File: src/rtl/vlsu_pkg.sv
// vlsu_pkg: shared types for the VLSU mask arbiter.
//   strb_t           - mask bits carried by one lane for one beat (DLEN/4 bits)
//   beats_t          - mask-beat count of one instruction (0..MaxBeats)
//   mask_arb_state_e - arbiter FSM state
//   ord_entry_t      - one order-FIFO entry {is_load, vm, beats}
package vlsu_pkg;

    localparam int unsigned DLEN     = 32;
    localparam int unsigned MaxBeats = 256;

    typedef logic [DLEN/4-1:0]                strb_t;
    typedef logic [$clog2(MaxBeats+1)-1:0]    beats_t;

    typedef enum logic [1:0] {
        IDLE,
        LOAD,
        STORE
    } mask_arb_state_e;

    typedef struct packed {
        logic   is_load;
        logic   vm;
        beats_t beats;
    } ord_entry_t;

    // Unmasked instructions, and masked ones with zero beats, take nothing
    // from the mask stream; the arbiter just drops them from the queue.
    function automatic logic skip_entry(input ord_entry_t e);
        return e.vm || (e.beats == '0);
    endfunction

endpackage

File: src/rtl/vlsu_mask_arb_if.sv
// vlsu_mask_arb_if: bundle of all handshake/bus signals of the mask arbiter.
//   ord_*      - order entries from the control machine
//   mask_*     - per-lane mask beats in, broadcast consume strobe out
//   ld_mask_*  - mask stream to the load unit
//   st_mask_*  - mask stream to the store unit
//   busy_o     - arbiter has queued or in-flight work
// Modports: slave = arbiter side, master = environment side.
interface vlsu_mask_arb_if #(
    parameter int unsigned NrLanes = 4
) ();
    import vlsu_pkg::*;

    logic                      ord_valid_i;
    logic                      ord_ready_o;
    logic                      ord_is_load_i;
    logic                      ord_vm_i;
    beats_t                    ord_beats_i;

    logic [NrLanes-1:0]        mask_valid_i;
    strb_t [NrLanes-1:0]       mask_bits_i;
    logic                      mask_ready_o;

    logic                      ld_mask_valid_o;
    logic                      ld_mask_ready_i;
    strb_t [NrLanes-1:0]       ld_mask_bits_o;

    logic                      st_mask_valid_o;
    logic                      st_mask_ready_i;
    strb_t [NrLanes-1:0]       st_mask_bits_o;

    logic                      busy_o;

    modport slave (
        input  ord_valid_i, ord_is_load_i, ord_vm_i, ord_beats_i,
        input  mask_valid_i, mask_bits_i,
        input  ld_mask_ready_i, st_mask_ready_i,
        output ord_ready_o, mask_ready_o,
        output ld_mask_valid_o, ld_mask_bits_o,
        output st_mask_valid_o, st_mask_bits_o,
        output busy_o
    );

    modport master (
        output ord_valid_i, ord_is_load_i, ord_vm_i, ord_beats_i,
        output mask_valid_i, mask_bits_i,
        output ld_mask_ready_i, st_mask_ready_i,
        input  ord_ready_o, mask_ready_o,
        input  ld_mask_valid_o, ld_mask_bits_o,
        input  st_mask_valid_o, st_mask_bits_o,
        input  busy_o
    );

endinterface

File: src/rtl/vlsu_mask_ord_fifo.sv
// vlsu_mask_ord_fifo: order FIFO of {is_load, vm, beats} entries.
//   clk_i, rst_ni - clock, async active-low reset (pointers only)
//   push_i/full_o - write side; push ignored while full
//   data_i        - entry to write
//   pop_i/empty_o - read side; pop ignored while empty
//   head_o        - oldest entry (valid when !empty_o)
// No flow-through: a pushed entry appears at head_o the next cycle.
module vlsu_mask_ord_fifo
    import vlsu_pkg::*;
#(
    parameter int unsigned Depth = 4
) (
    input  logic       clk_i,
    input  logic       rst_ni,
    input  logic       push_i,
    output logic       full_o,
    input  ord_entry_t data_i,
    input  logic       pop_i,
    output logic       empty_o,
    output ord_entry_t head_o
);

    localparam int unsigned AW = $clog2(Depth);

    // One extra pointer bit separates full (MSBs differ) from empty (equal).
    logic [AW:0] wr_ptr_q, rd_ptr_q;
    ord_entry_t  mem_q [Depth];
    logic        do_push, do_pop;

    assign empty_o = (wr_ptr_q == rd_ptr_q);
    assign full_o  = (wr_ptr_q[AW] != rd_ptr_q[AW]) &&
                     (wr_ptr_q[AW-1:0] == rd_ptr_q[AW-1:0]);
    assign do_push = push_i && !full_o;
    assign do_pop  = pop_i && !empty_o;
    assign head_o  = mem_q[rd_ptr_q[AW-1:0]];

    always_ff @(posedge clk_i or negedge rst_ni) begin
        if (!rst_ni) begin
            wr_ptr_q <= '0;
            rd_ptr_q <= '0;
        end else begin
            if (do_push) wr_ptr_q <= wr_ptr_q + 1'b1;
            if (do_pop)  rd_ptr_q <= rd_ptr_q + 1'b1;
        end
    end

    always_ff @(posedge clk_i) begin
        if (do_push) mem_q[wr_ptr_q[AW-1:0]] <= data_i;
    end

endmodule

File: src/rtl/vlsu_mask_arb.sv
// vlsu_mask_arb: routes the shared per-lane mask stream to the load or store
// unit in instruction issue order.
//   clk_i, rst_ni - clock, async active-low reset
//   bus (slave)   - order handshake, lane mask inputs + consume strobe,
//                   load/store mask handshakes, busy
// An order FIFO remembers issue order; a three-state FSM pops one entry,
// then forwards exactly 'beats' mask beats to the selected unit. The mask
// path is purely combinational: the lanes hold their beat until consumed.
module vlsu_mask_arb
    import vlsu_pkg::*;
#(
    parameter int unsigned NrLanes  = 4,
    parameter int unsigned OrdDepth = 4,
    parameter int unsigned MaxBeats = 256
) (
    input  logic           clk_i,
    input  logic           rst_ni,
    vlsu_mask_arb_if.slave bus
);

    mask_arb_state_e    state_q, state_d;
    beats_t             cnt_q, cnt_d;
    logic               full, empty, pop;
    logic               ld_valid, st_valid, fire;
    logic [NrLanes-1:0] lane_valid;
    ord_entry_t         push_entry, head;

    assign lane_valid = bus.mask_valid_i;
    assign push_entry = '{is_load: bus.ord_is_load_i,
                          vm:      bus.ord_vm_i,
                          beats:   bus.ord_beats_i};

    vlsu_mask_ord_fifo #(.Depth(OrdDepth)) i_ord_fifo (
        .clk_i  (clk_i),
        .rst_ni (rst_ni),
        .push_i (bus.ord_valid_i),
        .full_o (full),
        .data_i (push_entry),
        .pop_i  (pop),
        .empty_o(empty),
        .head_o (head)
    );

    always_ff @(posedge clk_i or negedge rst_ni) begin
        if (!rst_ni) begin
            state_q <= IDLE;
            cnt_q   <= '0;
        end else begin
            state_q <= state_d;
            cnt_q   <= cnt_d;
        end
    end

    always_comb begin
        state_d  = state_q;
        cnt_d    = cnt_q;
        pop      = 1'b0;
        ld_valid = 1'b0;
        st_valid = 1'b0;
        fire     = 1'b0;
        unique case (state_q)
            IDLE: begin
                // Dispatch cycle: never forwards a beat.
                if (!empty) begin
                    pop = 1'b1;
                    if (!skip_entry(head)) begin
                        cnt_d   = head.beats;
                        state_d = head.is_load ? LOAD : STORE;
                    end
                end
            end
            LOAD: begin
                ld_valid = &lane_valid;
                fire     = ld_valid && bus.ld_mask_ready_i;
            end
            STORE: begin
                st_valid = &lane_valid;
                fire     = st_valid && bus.st_mask_ready_i;
            end
            default: state_d = IDLE;
        endcase
        if (fire) begin
            cnt_d = cnt_q - beats_t'(1);
            if (cnt_q == beats_t'(1)) state_d = IDLE;
        end
    end

    assign bus.ord_ready_o     = !full;
    assign bus.mask_ready_o    = fire;
    assign bus.ld_mask_valid_o = ld_valid;
    assign bus.st_mask_valid_o = st_valid;
    assign bus.ld_mask_bits_o  = bus.mask_bits_i;
    assign bus.st_mask_bits_o  = bus.mask_bits_i;
    assign bus.busy_o          = (state_q != IDLE) || !empty;

    a_beats_legal: assert property (@(posedge clk_i) disable iff (!rst_ni)
        (bus.ord_valid_i && !full) |-> (32'(bus.ord_beats_i) <= MaxBeats));

    a_ready_needs_lanes: assert property (@(posedge clk_i) disable iff (!rst_ni)
        bus.mask_ready_o |-> (&lane_valid));

endmodule
File: src/flat_wrapper.sv
// flat-port wrapper written by rule: the top's interface ports become plain ports
module vlsu_mask_arb_flat import vlsu_pkg::*;
#(
    parameter int unsigned NrLanes  = 4,
    parameter int unsigned OrdDepth = 4,
    parameter int unsigned MaxBeats = 256
)
  (clk_i, rst_ni, bus_ord_valid_i, bus_ord_is_load_i, bus_ord_vm_i, bus_ord_beats_i, bus_mask_valid_i, bus_mask_bits_i, bus_ld_mask_ready_i, bus_st_mask_ready_i, bus_ord_ready_o, bus_mask_ready_o, bus_ld_mask_valid_o, bus_ld_mask_bits_o, bus_st_mask_valid_o, bus_st_mask_bits_o, bus_busy_o);
  vlsu_mask_arb_if #(.NrLanes(NrLanes)) bus_i ();
  input  logic clk_i;
  input  logic rst_ni;
  input wire logic [$bits(bus_i.ord_valid_i)-1:0] bus_ord_valid_i;
  input wire logic [$bits(bus_i.ord_is_load_i)-1:0] bus_ord_is_load_i;
  input wire logic [$bits(bus_i.ord_vm_i)-1:0] bus_ord_vm_i;
  input wire logic [$bits(bus_i.ord_beats_i)-1:0] bus_ord_beats_i;
  input wire logic [$bits(bus_i.mask_valid_i)-1:0] bus_mask_valid_i;
  input wire logic [$bits(bus_i.mask_bits_i)-1:0] bus_mask_bits_i;
  input wire logic [$bits(bus_i.ld_mask_ready_i)-1:0] bus_ld_mask_ready_i;
  input wire logic [$bits(bus_i.st_mask_ready_i)-1:0] bus_st_mask_ready_i;
  output wire logic [$bits(bus_i.ord_ready_o)-1:0] bus_ord_ready_o;
  output wire logic [$bits(bus_i.mask_ready_o)-1:0] bus_mask_ready_o;
  output wire logic [$bits(bus_i.ld_mask_valid_o)-1:0] bus_ld_mask_valid_o;
  output wire logic [$bits(bus_i.ld_mask_bits_o)-1:0] bus_ld_mask_bits_o;
  output wire logic [$bits(bus_i.st_mask_valid_o)-1:0] bus_st_mask_valid_o;
  output wire logic [$bits(bus_i.st_mask_bits_o)-1:0] bus_st_mask_bits_o;
  output wire logic [$bits(bus_i.busy_o)-1:0] bus_busy_o;
  assign bus_i.ord_valid_i = bus_ord_valid_i;
  assign bus_i.ord_is_load_i = bus_ord_is_load_i;
  assign bus_i.ord_vm_i = bus_ord_vm_i;
  assign bus_i.ord_beats_i = bus_ord_beats_i;
  assign bus_i.mask_valid_i = bus_mask_valid_i;
  assign bus_i.mask_bits_i = bus_mask_bits_i;
  assign bus_i.ld_mask_ready_i = bus_ld_mask_ready_i;
  assign bus_i.st_mask_ready_i = bus_st_mask_ready_i;
  assign bus_ord_ready_o = bus_i.ord_ready_o;
  assign bus_mask_ready_o = bus_i.mask_ready_o;
  assign bus_ld_mask_valid_o = bus_i.ld_mask_valid_o;
  assign bus_ld_mask_bits_o = bus_i.ld_mask_bits_o;
  assign bus_st_mask_valid_o = bus_i.st_mask_valid_o;
  assign bus_st_mask_bits_o = bus_i.st_mask_bits_o;
  assign bus_busy_o = bus_i.busy_o;
  vlsu_mask_arb #(.NrLanes(NrLanes), .OrdDepth(OrdDepth), .MaxBeats(MaxBeats)) u_core (.clk_i(clk_i), .rst_ni(rst_ni), .bus(bus_i));
endmodule
File: config.mk
export PLATFORM = asap7
export DESIGN_NAME = vlsu_mask_arb_flat
export DESIGN_NICKNAME = d
export VERILOG_FILES = /design/src/rtl/vlsu_pkg.sv /design/src/rtl/vlsu_mask_arb_if.sv /design/src/rtl/vlsu_mask_ord_fifo.sv /design/src/rtl/vlsu_mask_arb.sv /design/src/flat_wrapper.sv
export SDC_FILE = /design/constraint.sdc
export NUM_CORES = 1
export LEC_CHECK = 0
export BUFFER_PORTS_ARGS = -buffer_cell BUFx2_ASAP7_75t_R
export CORE_AREA = 1 1 12 12.2
export CORNER = TC
export DETAILED_ROUTE_END_ITERATION = 8
export DIE_AREA = 0 0 13 13.2
export GPL_ROUTABILITY_DRIVEN = 0
export PLACE_DENSITY_LB_ADDON = 0.12
export SYNTH_ARGS = -nofsm -noshare
export SYNTH_HDL_FRONTEND = slang
export SYNTH_HIERARCHICAL = 1
export SYNTH_MINIMUM_KEEP_SIZE = 0
export SYNTH_SLANG_ARGS = --single-unit
File: constraint.sdc
# times in ps, capacitances in fF
create_clock -name clk_i -period 530 [get_ports clk_i]
set_clock_uncertainty 10 [all_clocks]
set_input_delay 53 -clock clk_i [delete_from_list [all_inputs] [get_ports clk_i]]
set_output_delay 53 -clock clk_i [all_outputs]
set_load 1 [all_outputs]
# ---- After elaboration in Yosys (flattened, before gate mapping)
# Memories as Yosys holds them, arrays and structs flattened.
# Cells that the tools add are included.
dict set report op_classes {
  reduce_logical 16
  eq_ne 8
  n_mux 17
  addsub 3
}
# op count
set op_table {}
lappend op_table {{$mux 9} 4}
lappend op_table {{$mux 2} 5}
lappend op_table {{$eq 9x1->1 const B} 1}
lappend op_table {{$logic_not 9->1} 1}
lappend op_table {{$sub 9x1->9 const B} 1}
lappend op_table {{$add 3x1->3 const B} 2}
lappend op_table {{$mux 1} 6}
lappend op_table {{$logic_and 1x1->1} 5}
lappend op_table {{$ne 2x2->1 const B} 2}
lappend op_table {{$pmux 2 s2} 1}
lappend op_table {{$reduce_and 4->1} 1}
lappend op_table {{$reduce_bool 2->1} 2}
lappend op_table {{$eq 3x3->1} 1}
lappend op_table {{$reduce_and 3->1} 1}
lappend op_table {{$eq 2x1->1 const B} 1}
lappend op_table {{$eq 2x2->1} 1}
lappend op_table {{$eq 2x2->1 const B} 1}
lappend op_table {{$logic_not 1->1} 2}
lappend op_table {{$logic_not 2->1} 1}
lappend op_table {{$logic_or 1x1->1} 2}
lappend op_table {{$pmux 1 s2} 1}
lappend op_table {{$reduce_or 2->1} 1}
lappend op_table {{$ne 1x1->1} 1}
dict set report word_totals {
  ramBits 44
  input_bits 52
  output_inout_bits 69
  n_memories 1
  word_cells 49
  register_bits 17
}
# memory depth word_bits read_ports rd_clocked_by_memory_dff wr line_no
set memory_table {}
lappend memory_table {u_core.i_ord_fifo.mem_q 4 11 1 0 1 vlsu_mask_ord_fifo.sv:27} ;# ord_entry_t mem_q [Depth];

# ---- Longest topological paths before layout
# Gate-level depths: netlist of the first run.
# An unclocked memory read counts as a cell.
dict set report logic_depth {
  depth_word 8
  depth_mapped 10
  depth_no_buf 8
}

# ---- Hierarchy
# The synthesis of the first run kept the hierarchy.
# mod cells_each seq_area_each_um2 area_each_um2 n_inst
set by_module_without_submodules {}
lappend by_module_without_submodules {vlsu_mask_ord_fifo 287 15.105 37.179 1}
lappend by_module_without_submodules {vlsu_mask_arb 151 4.170 15.907 1}

# ---- Worst setup path before layout of the first run
# OpenSTA, ideal clock, no wires.
dict set report synth_timing {
  path_type {register to register}
  from {register u_core.i_ord_fifo.rd_ptr_q[1]}
  to {register u_core.cnt_q[1]}
  required_ps 491.5
  path_slack_ps 138.1
  n_path_buf 2
  stages_incl_launch_ff 10
  period_less_slack_ps 391.9
  arrival_time_ps 353.4
  setup_time_ps 28.5
  path_cell_list {DFFASRHQNx1 -> BUFx2 -> BUFx2 -> OA211x2 -> AO21x1 -> OR4x1 -> OA31x2 -> AND2x2 -> AO32x1 -> AOI211x1}
}
# element line_no
set synth_lines {}
lappend synth_lines {{from (decl)} vlsu_mask_ord_fifo.sv:26} ;# logic [AW:0] wr_ptr_q, rd_ptr_q;
lappend synth_lines {{from (signal assigned)} vlsu_mask_ord_fifo.sv:43} ;# if (do_pop) rd_ptr_q <= rd_ptr_q + 1'b1;
lappend synth_lines {{to (signal assigned)} vlsu_mask_arb.sv:50} ;# cnt_q <= cnt_d;
lappend synth_lines {{to (decl)} vlsu_mask_arb.sv:22} ;# beats_t cnt_q, cnt_d;

# ---- Worst setup path after layout of the first run
dict set report layout_timing {
  from {register u_core.i_ord_fifo.rd_ptr_q[0]}
  to {output port bus_ord_ready_o}
}
dict set report layout_via {
  elab_chain_cells 3
}
# element line_no
set layout_lines {}
lappend layout_lines {{$eq 2x2->1} vlsu_mask_ord_fifo.sv:32} ;# (wr_ptr_q[AW-1:0] == rd_ptr_q[AW-1:0]);
lappend layout_lines {{$logic_and 1x1->1} vlsu_mask_ord_fifo.sv:31} ;# assign full_o = (wr_ptr_q[AW] != rd_ptr_q[AW]) &&
lappend layout_lines {{via u_core.full} vlsu_mask_arb.sv:23} ;# logic full, empty, pop;
lappend layout_lines {{$logic_not 1->1} vlsu_mask_arb.sv:88} ;# assign bus.ord_ready_o = !full;
lappend layout_lines {{to (decl)} flat_wrapper.sv:20} ;# output wire logic [$bits(bus_i.ord_ready_o)-1:0] bus_ord_ready_o;
# The timed path passes the listed nets, and every way through them passes these cells.

==> run_results.csv, run 1 <==
group,metric,value,unit
run_status,status,"complete, no violations",
worst_setup_path,r2r_slack,124,ps
sta,max_freq,2390,MHz
clock_network,clk_latency,62,ps
clock_network,cts_setup_buffers,0,
sta,period_share,79.0,%
worst_setup_path,crit_path_end_kind,"primary output",
yosys,ys.flop_type,"DFFHQNx1",
final_layout,final_nets,454,
yosys,synth_seq_cells,61,
global_route,grt_pass1_wl,1450,µm
yosys,synth_area_leaders,"DFFHQNx1 24%, DFFASRHQNx1 12%, BUFx2 11%",
clock_network,clkTransAtPathRegs,21,ps
power,finalPower,0.788,mW
final_layout,most-common-layout-cells,"52 x INVx1, 44 x DFFHQNx1, 39 x NAND2x1, 27 x BUFx2, 27 x AO21x1",
worst_setup_path,rr_worst_depth,7,
drt,routedWlPerCell,1.87,µm
worst_setup_path,crit_type,"flop to primary output",
power,ir_drop,3.95,mV
drt,drc_errors,0,
global_route,overflow,0,
floorplan,coreArea,121,µm²
global_route,grt_max_degree,50,
sta,period_needed,418,ps
drt,ant_nets,0,
sta,setup_violations,0,
final_layout,area_growth,-1.15,%
floorplan,die_area,172,µm²
clock_network,cts_inserted_buffers,9,
drt,num_vias,3267,
worst_setup_path,cp_data_arrival_time,355,ps
yosys,synth.distinct_cells,41,
final_layout,diodes,0,
yosys,syn_inst,438,
clock_network,root_buffer,"BUFx4",
clock_network,h-tree-depth,3,
drt,drt_iter0_drc,95,
sta,worst_pin_slew,205,ps
yosys,syn_avg_cell_area,0.121,µm²
worst_setup_path,r2r_start,"u_core/i_ord_fifo/rd_ptr_q[0]",
yosys,ys_warn_count,34,
placement,dp_hpwl,643,µm
drt,wl,913,µm
final_layout,drive_gt1_share,32.0,%
worst_setup_path,cp_max_fo,17,
yosys,ys_seq_area_share,36.3,%
clock_network,cts_tree,"built",
sta,final_max_slew_viol_count,0,
floorplan,die_h,13.2,µm
run,maxCapViolCount,0,
sta,hold_viol,0,
global_route,grt_pass1_vias,3005,
yosys,synth_top_area_share,24.2,%
sta,timing.setup.tns,0,ps
floorplan,die_w,13,µm
sta,rsz0062_at_grt,"no",
yosys,async_reset_ff_share,27.9,%
drt,viasPerCell,6.69,
final_layout,final_common_cell,"INVx1",
min_path,hp-class,"input pin to asynchronous set/reset pin",
yosys,syn-cell-area,53.1,µm²
drt,first_pass_iters,3,
floorplan,io_pins,121,
placement,place.port_buffers,24,
yosys,yosys.area.top_type,"DFFHQNx1",
global_route,grt.total_usage,6.63,%
power,powerDensity,15000,nW/µm²
floorplan,initial_core_util,43.7,%
sta,relSlewSlack,35.9,%
floorplan,core.rowCount,41,
worst_setup_path,cp-start-kind,"flop",
clock_network,cts_sinks,61,
power,cellLeakagePower,39.7,nW
worst_setup_path,rr_endpoint,"u_core/cnt_q[4]",
clock_network,cts.path.max_buffers,2,
worst_setup_path,cp_data_required_time,467,ps
final_layout,final_core_util,43.2,%
-- Yosys cell counts (all sizes together), types with 3 or more instances --
library cell / count
NAND2: 39
OA211: 19
OR2: 3
OA21: 23
AND3: 16
AOI21: 7
AO32: 3
DFFHQN: 44
XOR2: 3
AND2: 7
DFFASRHQN: 17
BUF: 89
OR4: 3
XNOR2: 5
INV: 54
OR3: 4
NOR2: 17
AO21: 47
AND4: 23
-- metrics by stage --
stage / cell area [µm²] / worst slack, ps / std cells / hold slack, ps
3_5_place_dp: 50.8 / 122 / 472 / 43.5
3_3_place_gp: 50.8 / 134 / 472 / 42.7
5_1_grt: 52.5 / 92.5 / 488 / 2.39
6_report: 52.5 / 112 / 488 / 3.23
4_1_cts: 52.5 / 107 / 488 / 2.13
2_1_floorplan: 53.7 / 138 / 453 / 21.8
-- worst max path at each step --
stage / slack [ps] / endpoint / depth (start not counted) / startpoint
2_1_floorplan: 138 / u_core/cnt_q[1] / 9 / u_core/i_ord_fifo/rd_ptr_q[1]
3_3_place_gp: 134 / u_core/cnt_q[1] / 7 / u_core/i_ord_fifo/rd_ptr_q[0]
3_5_place_dp: 122 / u_core/cnt_q[1] / 7 / u_core/i_ord_fifo/rd_ptr_q[0]
4_1_cts: 107 / bus_ord_ready_o / 5 / u_core/i_ord_fifo/rd_ptr_q[0]
5_1_grt: 93 / bus_ord_ready_o / 5 / u_core/i_ord_fifo/rd_ptr_q[0]
6_report: 112 / bus_ord_ready_o / 5 / u_core/i_ord_fifo/rd_ptr_q[0]
-- worst max-delay path: stages (launching register included) --
cell and delay (ps):
DFFASRHQNx1 109, XOR2x1 46, OR3x1 87, INVx3 20, INVx1 10, BUFx2 19
-- power breakdown --
group | total, mW | switching [mW] | internal (mW)
combinational | 0.382 | 0.186 | 0.196
clock | 0.0998 | 0.0476 | 0.0522
sequential | 0.307 | 0.0577 | 0.249
total | 0.788 | 0.291 | 0.497
-- logic make-up after synthesis --
kind of cell,count (synthesis),synth area share [%]
other,2,0.165
buffers and inverters,143,18.3
AO/OA/AOI/OAI,109,22.0
flip-flops,61,36.3
AND/OR/NAND/NOR,115,20.7
XOR/XNOR,8,2.50
-- cell type report --
type	count	area, µm²
Clock buffer	15	1.62
Sequential cell	61	19.3
Timing Repair Buffer	27	2.06
Tap cell	82	2.39
Fill cell	662	68.9
Inverter	54	2.41
Tie cell	17	0.744
Multi-Input combinational cell	232	24.0
-- metal layers --
layer	track usage [%]	vias to the layer above	part of all wire [%]	routed length, µm
M4	2.24	92	6.5	59
M1	-	1297	-	-
M3	11.2	130	43	396
M2	16.6	1736	46	419
M6	0.149	0	0	0
M7	0	-	0	0
M5	2.85	12	3.9	36
-- state kept, by name, summed over array words and instances, names as in the netlist --
| signal | cells |
|---|---|
| u_core/cnt_q | 9 |
| u_core/i_ord_fifo/mem_q | 44 |
| u_core/i_ord_fifo/rd_ptr_q | 3 |
| u_core/i_ord_fifo/wr_ptr_q | 3 |
| u_core/state_q | 2 |
-- what timing repair did --
item	CTS	global route
resized for setup	0	0
hold buffers	1	0
hold endpoints to repair	17	0
No activity file was read; power rests on OpenSTA's default activity.
==> run 2, diff against run 1 <==
--- a/config.mk
+++ b/config.mk
@@ -5,11 +5,12 @@
 export SDC_FILE = /design/constraint.sdc
 export NUM_CORES = 1
 export LEC_CHECK = 0
+export ABC_AREA = 1
 export BUFFER_PORTS_ARGS = -buffer_cell BUFx2_ASAP7_75t_R
-export CORE_AREA = 1 1 12 12.2
+export CORE_AREA = 1 1 13.4 13.6
 export CORNER = TC
 export DETAILED_ROUTE_END_ITERATION = 8
-export DIE_AREA = 0 0 13 13.2
+export DIE_AREA = 0 0 14.4 14.6
 export GPL_ROUTABILITY_DRIVEN = 0
 export PLACE_DENSITY_LB_ADDON = 0.12
 export SYNTH_ARGS = -nofsm -noshare
==> constraint.sdc (replaced) <==
# times in ps, capacitances in fF
create_clock -name clk_i -period 385 [get_ports clk_i]
set_clock_uncertainty 10 [all_clocks]
set_input_delay 38.5 -clock clk_i [delete_from_list [all_inputs] [get_ports clk_i]]
set_output_delay 38.5 -clock clk_i [all_outputs]
set_load 1 [all_outputs]
==> run 2 against run 1 <==
  * Final cell count increased by 28%
  * Routed wire length grew 27%
  * Sequential power increased by 26%
  * Non-clock buffer count increased by 33
==> run_results.csv, run 2 <==
group,metric,value,unit
run_status,status,"complete, no violations",
final_layout,n_fill_cell,832,
drt,first_pass_iters,4,
min_path,hp-start,"bus_ord_beats_i[4]",
floorplan,core.rowCount,46,
global_route,grt_max_degree,46,
floorplan,die_w,14.4,µm
final_layout,drive_gt1_share,26.4,%
power,sw_frac_of_total,47.1,%
yosys,synth_seq_cells,61,
worst_setup_path,crit_type,"flop to flop",
power,p_clk_share,10.3,%
worst_setup_path,cp-start-kind,"flop",
yosys,synth_most_common_cell,"BUFx2",
worst_setup_path,cp_data_required_time,432,ps
worst_setup_path,cp_data_arrival_time,404,ps
sta,relSlewSlack,52.1,%
global_route,grt.total_usage,7.22,%
final_layout,largest_register_ffs,44,
clock_network,clk_latency,63,ps
worst_setup_path,r2r_slack,28,ps
drt,num_vias,3948,
yosys,ys_warn_count,34,
floorplan,die_area,210,µm²
yosys,synth_top_area_share,19.1,%
placement,place.port_buffers,24,
drt,drc_errors,0,
yosys,synth.distinct_cells,27,
sta,period_needed,357,ps
global_route,grt_pass1_vias,3750,
yosys,syn-cell-area,67.3,µm²
clock_network,h-tree-depth,3,
drt,wl,1160,µm
yosys,syn_avg_cell_area,0.124,µm²
final_layout,final_nets,581,
drt,routedWlPerCell,1.86,µm
final_layout,final_common_cell,"INVx1",
clock_network,cts.path.max_buffers,2,
min_path,hold-path-cell-count,4,
sta,max_freq,2800,MHz
global_route,grt_pass1_wl,1890,µm
sta,timing.setup.tns,0,ps
placement,dp_hpwl,867,µm
worst_setup_path,rr_endpoint,"u_core/cnt_q[3]",
sta,setup_violations,0,
yosys,ys.flop_type,"DFFHQNx1",
yosys,ys_seq_area_share,28.6,%
power,p_int,0.700,mW
yosys,synth_common_cells,"91 x BUFx2, 76 x INVx1, 69 x OAI21x1, 46 x NAND3x1, 44 x DFFHQNx1",
clock_network,cts_tree,"built",
yosys,synth_area_leaders,"DFFHQNx1 19%, OAI21x1 12%, NAND3x1 11%",
worst_setup_path,cp_max_fo,22,
worst_setup_path,crit_path_end_kind,"flop",
floorplan,initial_core_util,43.8,%
clock_network,root_buffer,"BUFx4",
sta,hold_viol,0,
power,ir_drop,3.68,mV
sta,setup_ws,27.9,ps
final_layout,area_growth,2.38,%
yosys,yosys.area.top_type,"DFFHQNx1",
worst_setup_path,r2r_start,"u_core/i_ord_fifo/rd_ptr_q[0]",
final_layout,seqCellArea,19.3,µm²
clock_network,cts_resized,0,
yosys,async_reset_ff_share,27.9,%
power,powerDensity,19200,nW/µm²
run,maxCapViolCount,0,
clock_network,cts_inserted_buffers,9,
power,p_comb_share,60.4,%
power,p_switching,0.623,mW
drt,drt_iter0_drc,79,
yosys,syn_inst,545,
min_path,whs_endpoint,"u_core/i_ord_fifo/mem_q[1][4]",
final_layout,diodes,0,
placement,place_ws,10.5,ps
floorplan,die_h,14.6,µm
final_layout,multi_input_area,36.2,µm²
clock_network,clkTransAtPathRegs,22,ps
floorplan,io_pins,121,
drt,viasPerCell,6.31,
power,seqPwrFrac,29.3,%
power,cellLeakagePower,49.3,nW
final_layout,most-common-layout-cells,"76 x INVx1, 69 x OAI21x1, 46 x NAND3x1, 44 x DFFHQNx1, 42 x NAND2x2",
sta,worst_pin_slew,153,ps
clock_network,cts_sinks,61,
drt,ant_nets,0,
worst_setup_path,rr_worst_depth,11,
global_route,overflow,0,
sta,rsz0062_at_grt,"no",
sta,final_max_slew_viol_count,0,
floorplan,coreArea,154,µm²
sta,period_share,92.7,%
min_path,hp-class,"input pin to flop",
run 2: power by group through the flow:
stage	clock (mW)	combinational, mW	sequential, mW
2_1_floorplan	0	0.759	0.382
3_3_place_gp	0	0.797	0.396
3_5_place_dp	0	0.802	0.396
4_1_cts	0.139	0.805	0.388
5_1_grt	0.146	0.845	0.393
6_report	0.136	0.799	0.387
run 2: worst max path at each step:
| stage | from | endpoint | slack, ps | cells past startpoint |
|---|---|---|---|---|
| after detailed placement | u_core/i_ord_fifo/rd_ptr_q[0] | u_core/cnt_q[2] | 11 | 11 |
| after global routing | u_core/i_ord_fifo/rd_ptr_q[0] | u_core/cnt_q[3] | 10 | 11 |
| after global placement | u_core/i_ord_fifo/rd_ptr_q[0] | u_core/cnt_q[0] | 20 | 11 |
| after floorplan | u_core/i_ord_fifo/rd_ptr_q[0] | u_core/cnt_q[4] | 19 | 13 |
| after CTS | u_core/i_ord_fifo/rd_ptr_q[0] | u_core/cnt_q[2] | 11 | 11 |
| final | u_core/i_ord_fifo/rd_ptr_q[0] | u_core/cnt_q[3] | 28 | 11 |
run 2: per-layer routing:
| metal | routed length [µm] | track usage [%] |
|---|---|---|
| M2 | 490 | 16.0 |
| M3 | 573 | 14.4 |
| M4 | 56 | 2.11 |
| M5 | 39 | 2.39 |
| M6 | 3 | 0.333 |
| M7 | 0 | 0 |
run 2: timing repair:
| item | CTS | global route |
|---|---|---|
| endpoints found under the setup margin | 0 | 6 |
| hold endpoints to repair | 56 | 1 |
| hold buffers | 13 | 1 |
| setup buffers | 0 | 1 |
run 2: logic make-up after synthesis:
family                    count (synthesis)  share of synthesized area, %
AOI/OAI and AO/OA                       114                          19.0
xor gates and xnor gates                 14                          3.42
buffers and inverters                   182                          17.5
DFF                                      61                          28.6
other                                     2                         0.130
and+or+nand+nor                         172                          31.3
run 2: worst max-delay path, cell delays in order, from the launching register on:
cell and delay, ps:
DFFASRHQNx1 71, BUFx3 49, NOR2x1 22, AO21x1 25, AO21x1 29, NOR2x1 12, AND2x2 23, INVx1 10
OAI21x1 24, NOR2x1 31, AOI21x1 22, OAI21x1 13
run 2: per-stage QoR:
step / area, µm² / hold WS (ps) / util, % / power (mW) / instances
4_1_cts: 68.7 / 2.22 / 44.7 / 1.33 / 624
5_1_grt: 68.9 / 11.1 / 44.9 / 1.38 / 626
3_5_place_dp: 66.2 / 42.9 / 43.1 / 1.20 / 595
3_3_place_gp: 66.2 / 42.6 / 43.1 / 1.19 / 595
6_report: 68.9 / 14.4 / 44.9 / 1.32 / 626
2_1_floorplan: 68.0 / 7.34 / - / 1.14 / 560
run 2: area by class of cell:
cell class | instances | share of cell area (%)
multi-input combinational | 300 | 52.5
sequential | 61 | 28.0
timing repair buffer | 60 | 7.06
inverter | 80 | 5.18
tap | 92 | 3.89
clock buffer | 13 | 2.01
tie | 17 | 1.08
clock inverter | 3 | 0.317
==> run 3, diff against run 2 <==
--- a/config.mk
+++ b/config.mk
@@ -5,12 +5,12 @@
 export SDC_FILE = /design/constraint.sdc
 export NUM_CORES = 1
 export LEC_CHECK = 0
-export ABC_AREA = 1
+export ABC_AREA = 0
 export BUFFER_PORTS_ARGS = -buffer_cell BUFx2_ASAP7_75t_R
-export CORE_AREA = 1 1 13.4 13.6
+export CORE_AREA = 1 1 12 12.2
 export CORNER = TC
 export DETAILED_ROUTE_END_ITERATION = 8
-export DIE_AREA = 0 0 14.4 14.6
+export DIE_AREA = 0 0 13 13.2
 export GPL_ROUTABILITY_DRIVEN = 0
 export PLACE_DENSITY_LB_ADDON = 0.12
 export SYNTH_ARGS = -nofsm -noshare
==> run 3 against run 2 <==
  * Critical path depth down 2
  * Hold slack worse by 11 ps
  * Critical endpoint is now u_core/cnt_q[4]
  * Routed wire length down 19%
  * Clock power up 23%
  * Power down 15%
  * Utilization down 0.14 points
==> run_results.csv, run 3 (same netlist as run 1, synthesis figures left out) <==
group,metric,value,unit
run_status,status,"complete, no violations",
floorplan,core.rowCount,41,
drt,routedWlPerCell,1.86,µm
worst_setup_path,cp_data_arrival_time,408,ps
final_layout,largest_register_ffs,44,
placement,place_ws,22.6,ps
global_route,grt_pass1_wl,1510,µm
drt,m3_length,407,µm
power,cellLeakagePower,42.0,nW
drt,drt_iter0_drc,65,
worst_setup_path,rr_worst_depth,9,
worst_setup_path,cp_max_fo,20,
clock_network,h-tree-depth,3,
run,maxCapViolCount,0,
worst_setup_path,rr_endpoint,"u_core/cnt_q[4]",
floorplan,die_w,13,µm
sta,setup_ws,23.1,ps
worst_setup_path,r2r_slack,23,ps
drt,drc_errors,0,
sta,hold_viol,0,
global_route,grt_max_degree,30,
final_layout,final_nets,471,
clock_network,cts.path.max_buffers,2,
floorplan,initial_core_util,43.7,%
worst_setup_path,cpPeakStageDelay,68,ps
placement,dp_hpwl,661,µm
final_layout,final_common_cell,"INVx1",
sta,period_needed,362,ps
drt,wl,942,µm
worst_setup_path,crit_type,"flop to flop",
drt,ant_nets,0,
final_layout,drive_gt1_share,35.1,%
sta,timing.setup.tns,0,ps
power,finalPower,1.13,mW
sta,setup_violations,0,
drt,viasPerCell,6.62,
final_layout,most-common-layout-cells,"52 x INVx1, 44 x DFFHQNx1, 39 x BUFx2, 39 x NAND2x1, 27 x AO21x1",
worst_setup_path,cpMostUsedCell,"OA211x2",
final_layout,area_growth,2.28,%
placement,place.port_buffers,24,
sta,worst_pin_slew,205,ps
final_layout,diodes,0,
clock_network,clkTransAtPathRegs,23,ps
floorplan,coreArea,121,µm²
worst_setup_path,crit_chain,"BUFx6f -> NAND2x1 -> OA211x2 -> AO21x1 -> OR4x1 -> OA31x2 -> AND2x2 -> OR3x1 -> OA211x2",
sta,relSlewSlack,36.0,%
worst_setup_path,critPathSlowestCell,"DFFASRHQNx1",
sta,rsz0062_at_grt,"no",
floorplan,die_area,172,µm²
clock_network,cts_tree,"built",
min_path,hp-class,"input pin to asynchronous set/reset pin",
final_layout,final_area,54.3,µm²
worst_setup_path,crit_path_end_kind,"flop",
drt,num_vias,3349,
worst_setup_path,cp-start-kind,"flop",
sta,max_freq,2760,MHz
clock_network,root_buffer,"BUFx4",
sta,period_share,94.0,%
clock_network,cts_inserted_buffers,9,
clock_network,clk_latency,62,ps
global_route,overflow,0,
sta,final_max_slew_viol_count,0,
worst_setup_path,cp_data_required_time,431,ps
clock_network,cts_sinks,61,
global_route,grt.total_usage,6.89,%
drt,first_pass_iters,3,
worst_setup_path,r2r_start,"u_core/i_ord_fifo/rd_ptr_q[1]",
floorplan,io_pins,121,
global_route,grt_pass1_vias,3042,
power,ir_drop,5.95,mV
power,powerDensity,20800,nW/µm²
clock_network,cts_setup_buffers,0,
placement,place_area,51.3,µm²
sta,whs,3.03,ps
drt,dr_wl_m4,64,µm
drt,wl_m2,425,µm
floorplan,die_h,13.2,µm
-- run 3: cell count changes in the layout (fill, tap and decap cells not counted), moves of 7 or more --
cell,delta
XOR2x2,-7
AO21x2,+20
OAI21x1,-67
AND3x1,+13
NOR2x1,-22
OA21x2,+23
OA211x2,+19
INVx1,-24
AO22x1,-10
NAND2x2,-42
BUFx3,-14
NAND2x1,+9
NAND3x1,-46
AND4x1,+21
-- run 3: worst max-delay path, delay by kind of cell, from the launching register on --
kind	cells	cell delay, ps
AO/OA/AOI/OAI	4	126
AND/OR/NAND/NOR	4	115
flip-flops	1	68
buffers and inverters	1	32
-- run 3: cell type report --
| class | count | area [µm²] |
|---|---|---|
| clock buffer | 14 | 1.91 |
| clock inverter | 2 | 0.146 |
| fill | 664 | 67.1 |
| inverter | 54 | 2.41 |
| multi-input combinational | 232 | 24.0 |
| sequential | 61 | 19.3 |
| tap | 82 | 2.39 |
| tie | 17 | 0.744 |
| timing repair buffer | 44 | 3.43 |
-- run 3: stage by stage --
stage	utilization (%)	std cells
final	44.7	506
after global routing	44.7	506
after CTS	44.7	506
after detailed placement	42.3	477
after global placement	42.3	477
after floorplan	-	453
-- run 3: timing repair --
action | 4_1_cts | 5_1_grt
resized for setup | 0 | 1
hold buffers | 13 | 0
setup endpoints to repair | 0 | 1
hold endpoints to repair | 39 | 0
-- run 3: worst max-delay path by stage --
| stage | startpoint | end | cells after the start |
|---|---|---|---|
| final | u_core/i_ord_fifo/rd_ptr_q[1] | u_core/cnt_q[4] | 9 |
| after floorplan | u_core/i_ord_fifo/rd_ptr_q[1] | u_core/cnt_q[1] | 9 |
| after global placement | u_core/i_ord_fifo/rd_ptr_q[1] | u_core/cnt_q[1] | 9 |
| after CTS | u_core/i_ord_fifo/rd_ptr_q[1] | bus_ord_ready_o | 6 |
| after global routing | u_core/i_ord_fifo/rd_ptr_q[1] | bus_busy_o | 7 |
| after detailed placement | u_core/i_ord_fifo/rd_ptr_q[1] | u_core/cnt_q[1] | 9 |
-- run 3: where the power goes --
| group | switching (mW) | leakage, nW | internal (mW) | total, mW |
|---|---|---|---|---|
| Sequential | 0.0696 | 13.0 | 0.343 | 0.412 |
| Clock | 0.0708 | 2.69 | 0.0964 | 0.167 |
| Combinational | 0.270 | 26.3 | 0.279 | 0.549 |
-- run 3: metal layers --
layer / share of wire [%] / up-vias / GRT usage [%]
M3: 43 / 126 / 11.9
M5: 4.4 / 24 / 2.95
M4: 6.8 / 84 / 2.48
M6: 0.32 / 0 / 0.299
M2: 45 / 1784 / 16.7
M7: 0 / - / 0
M1: - / 1331 / -
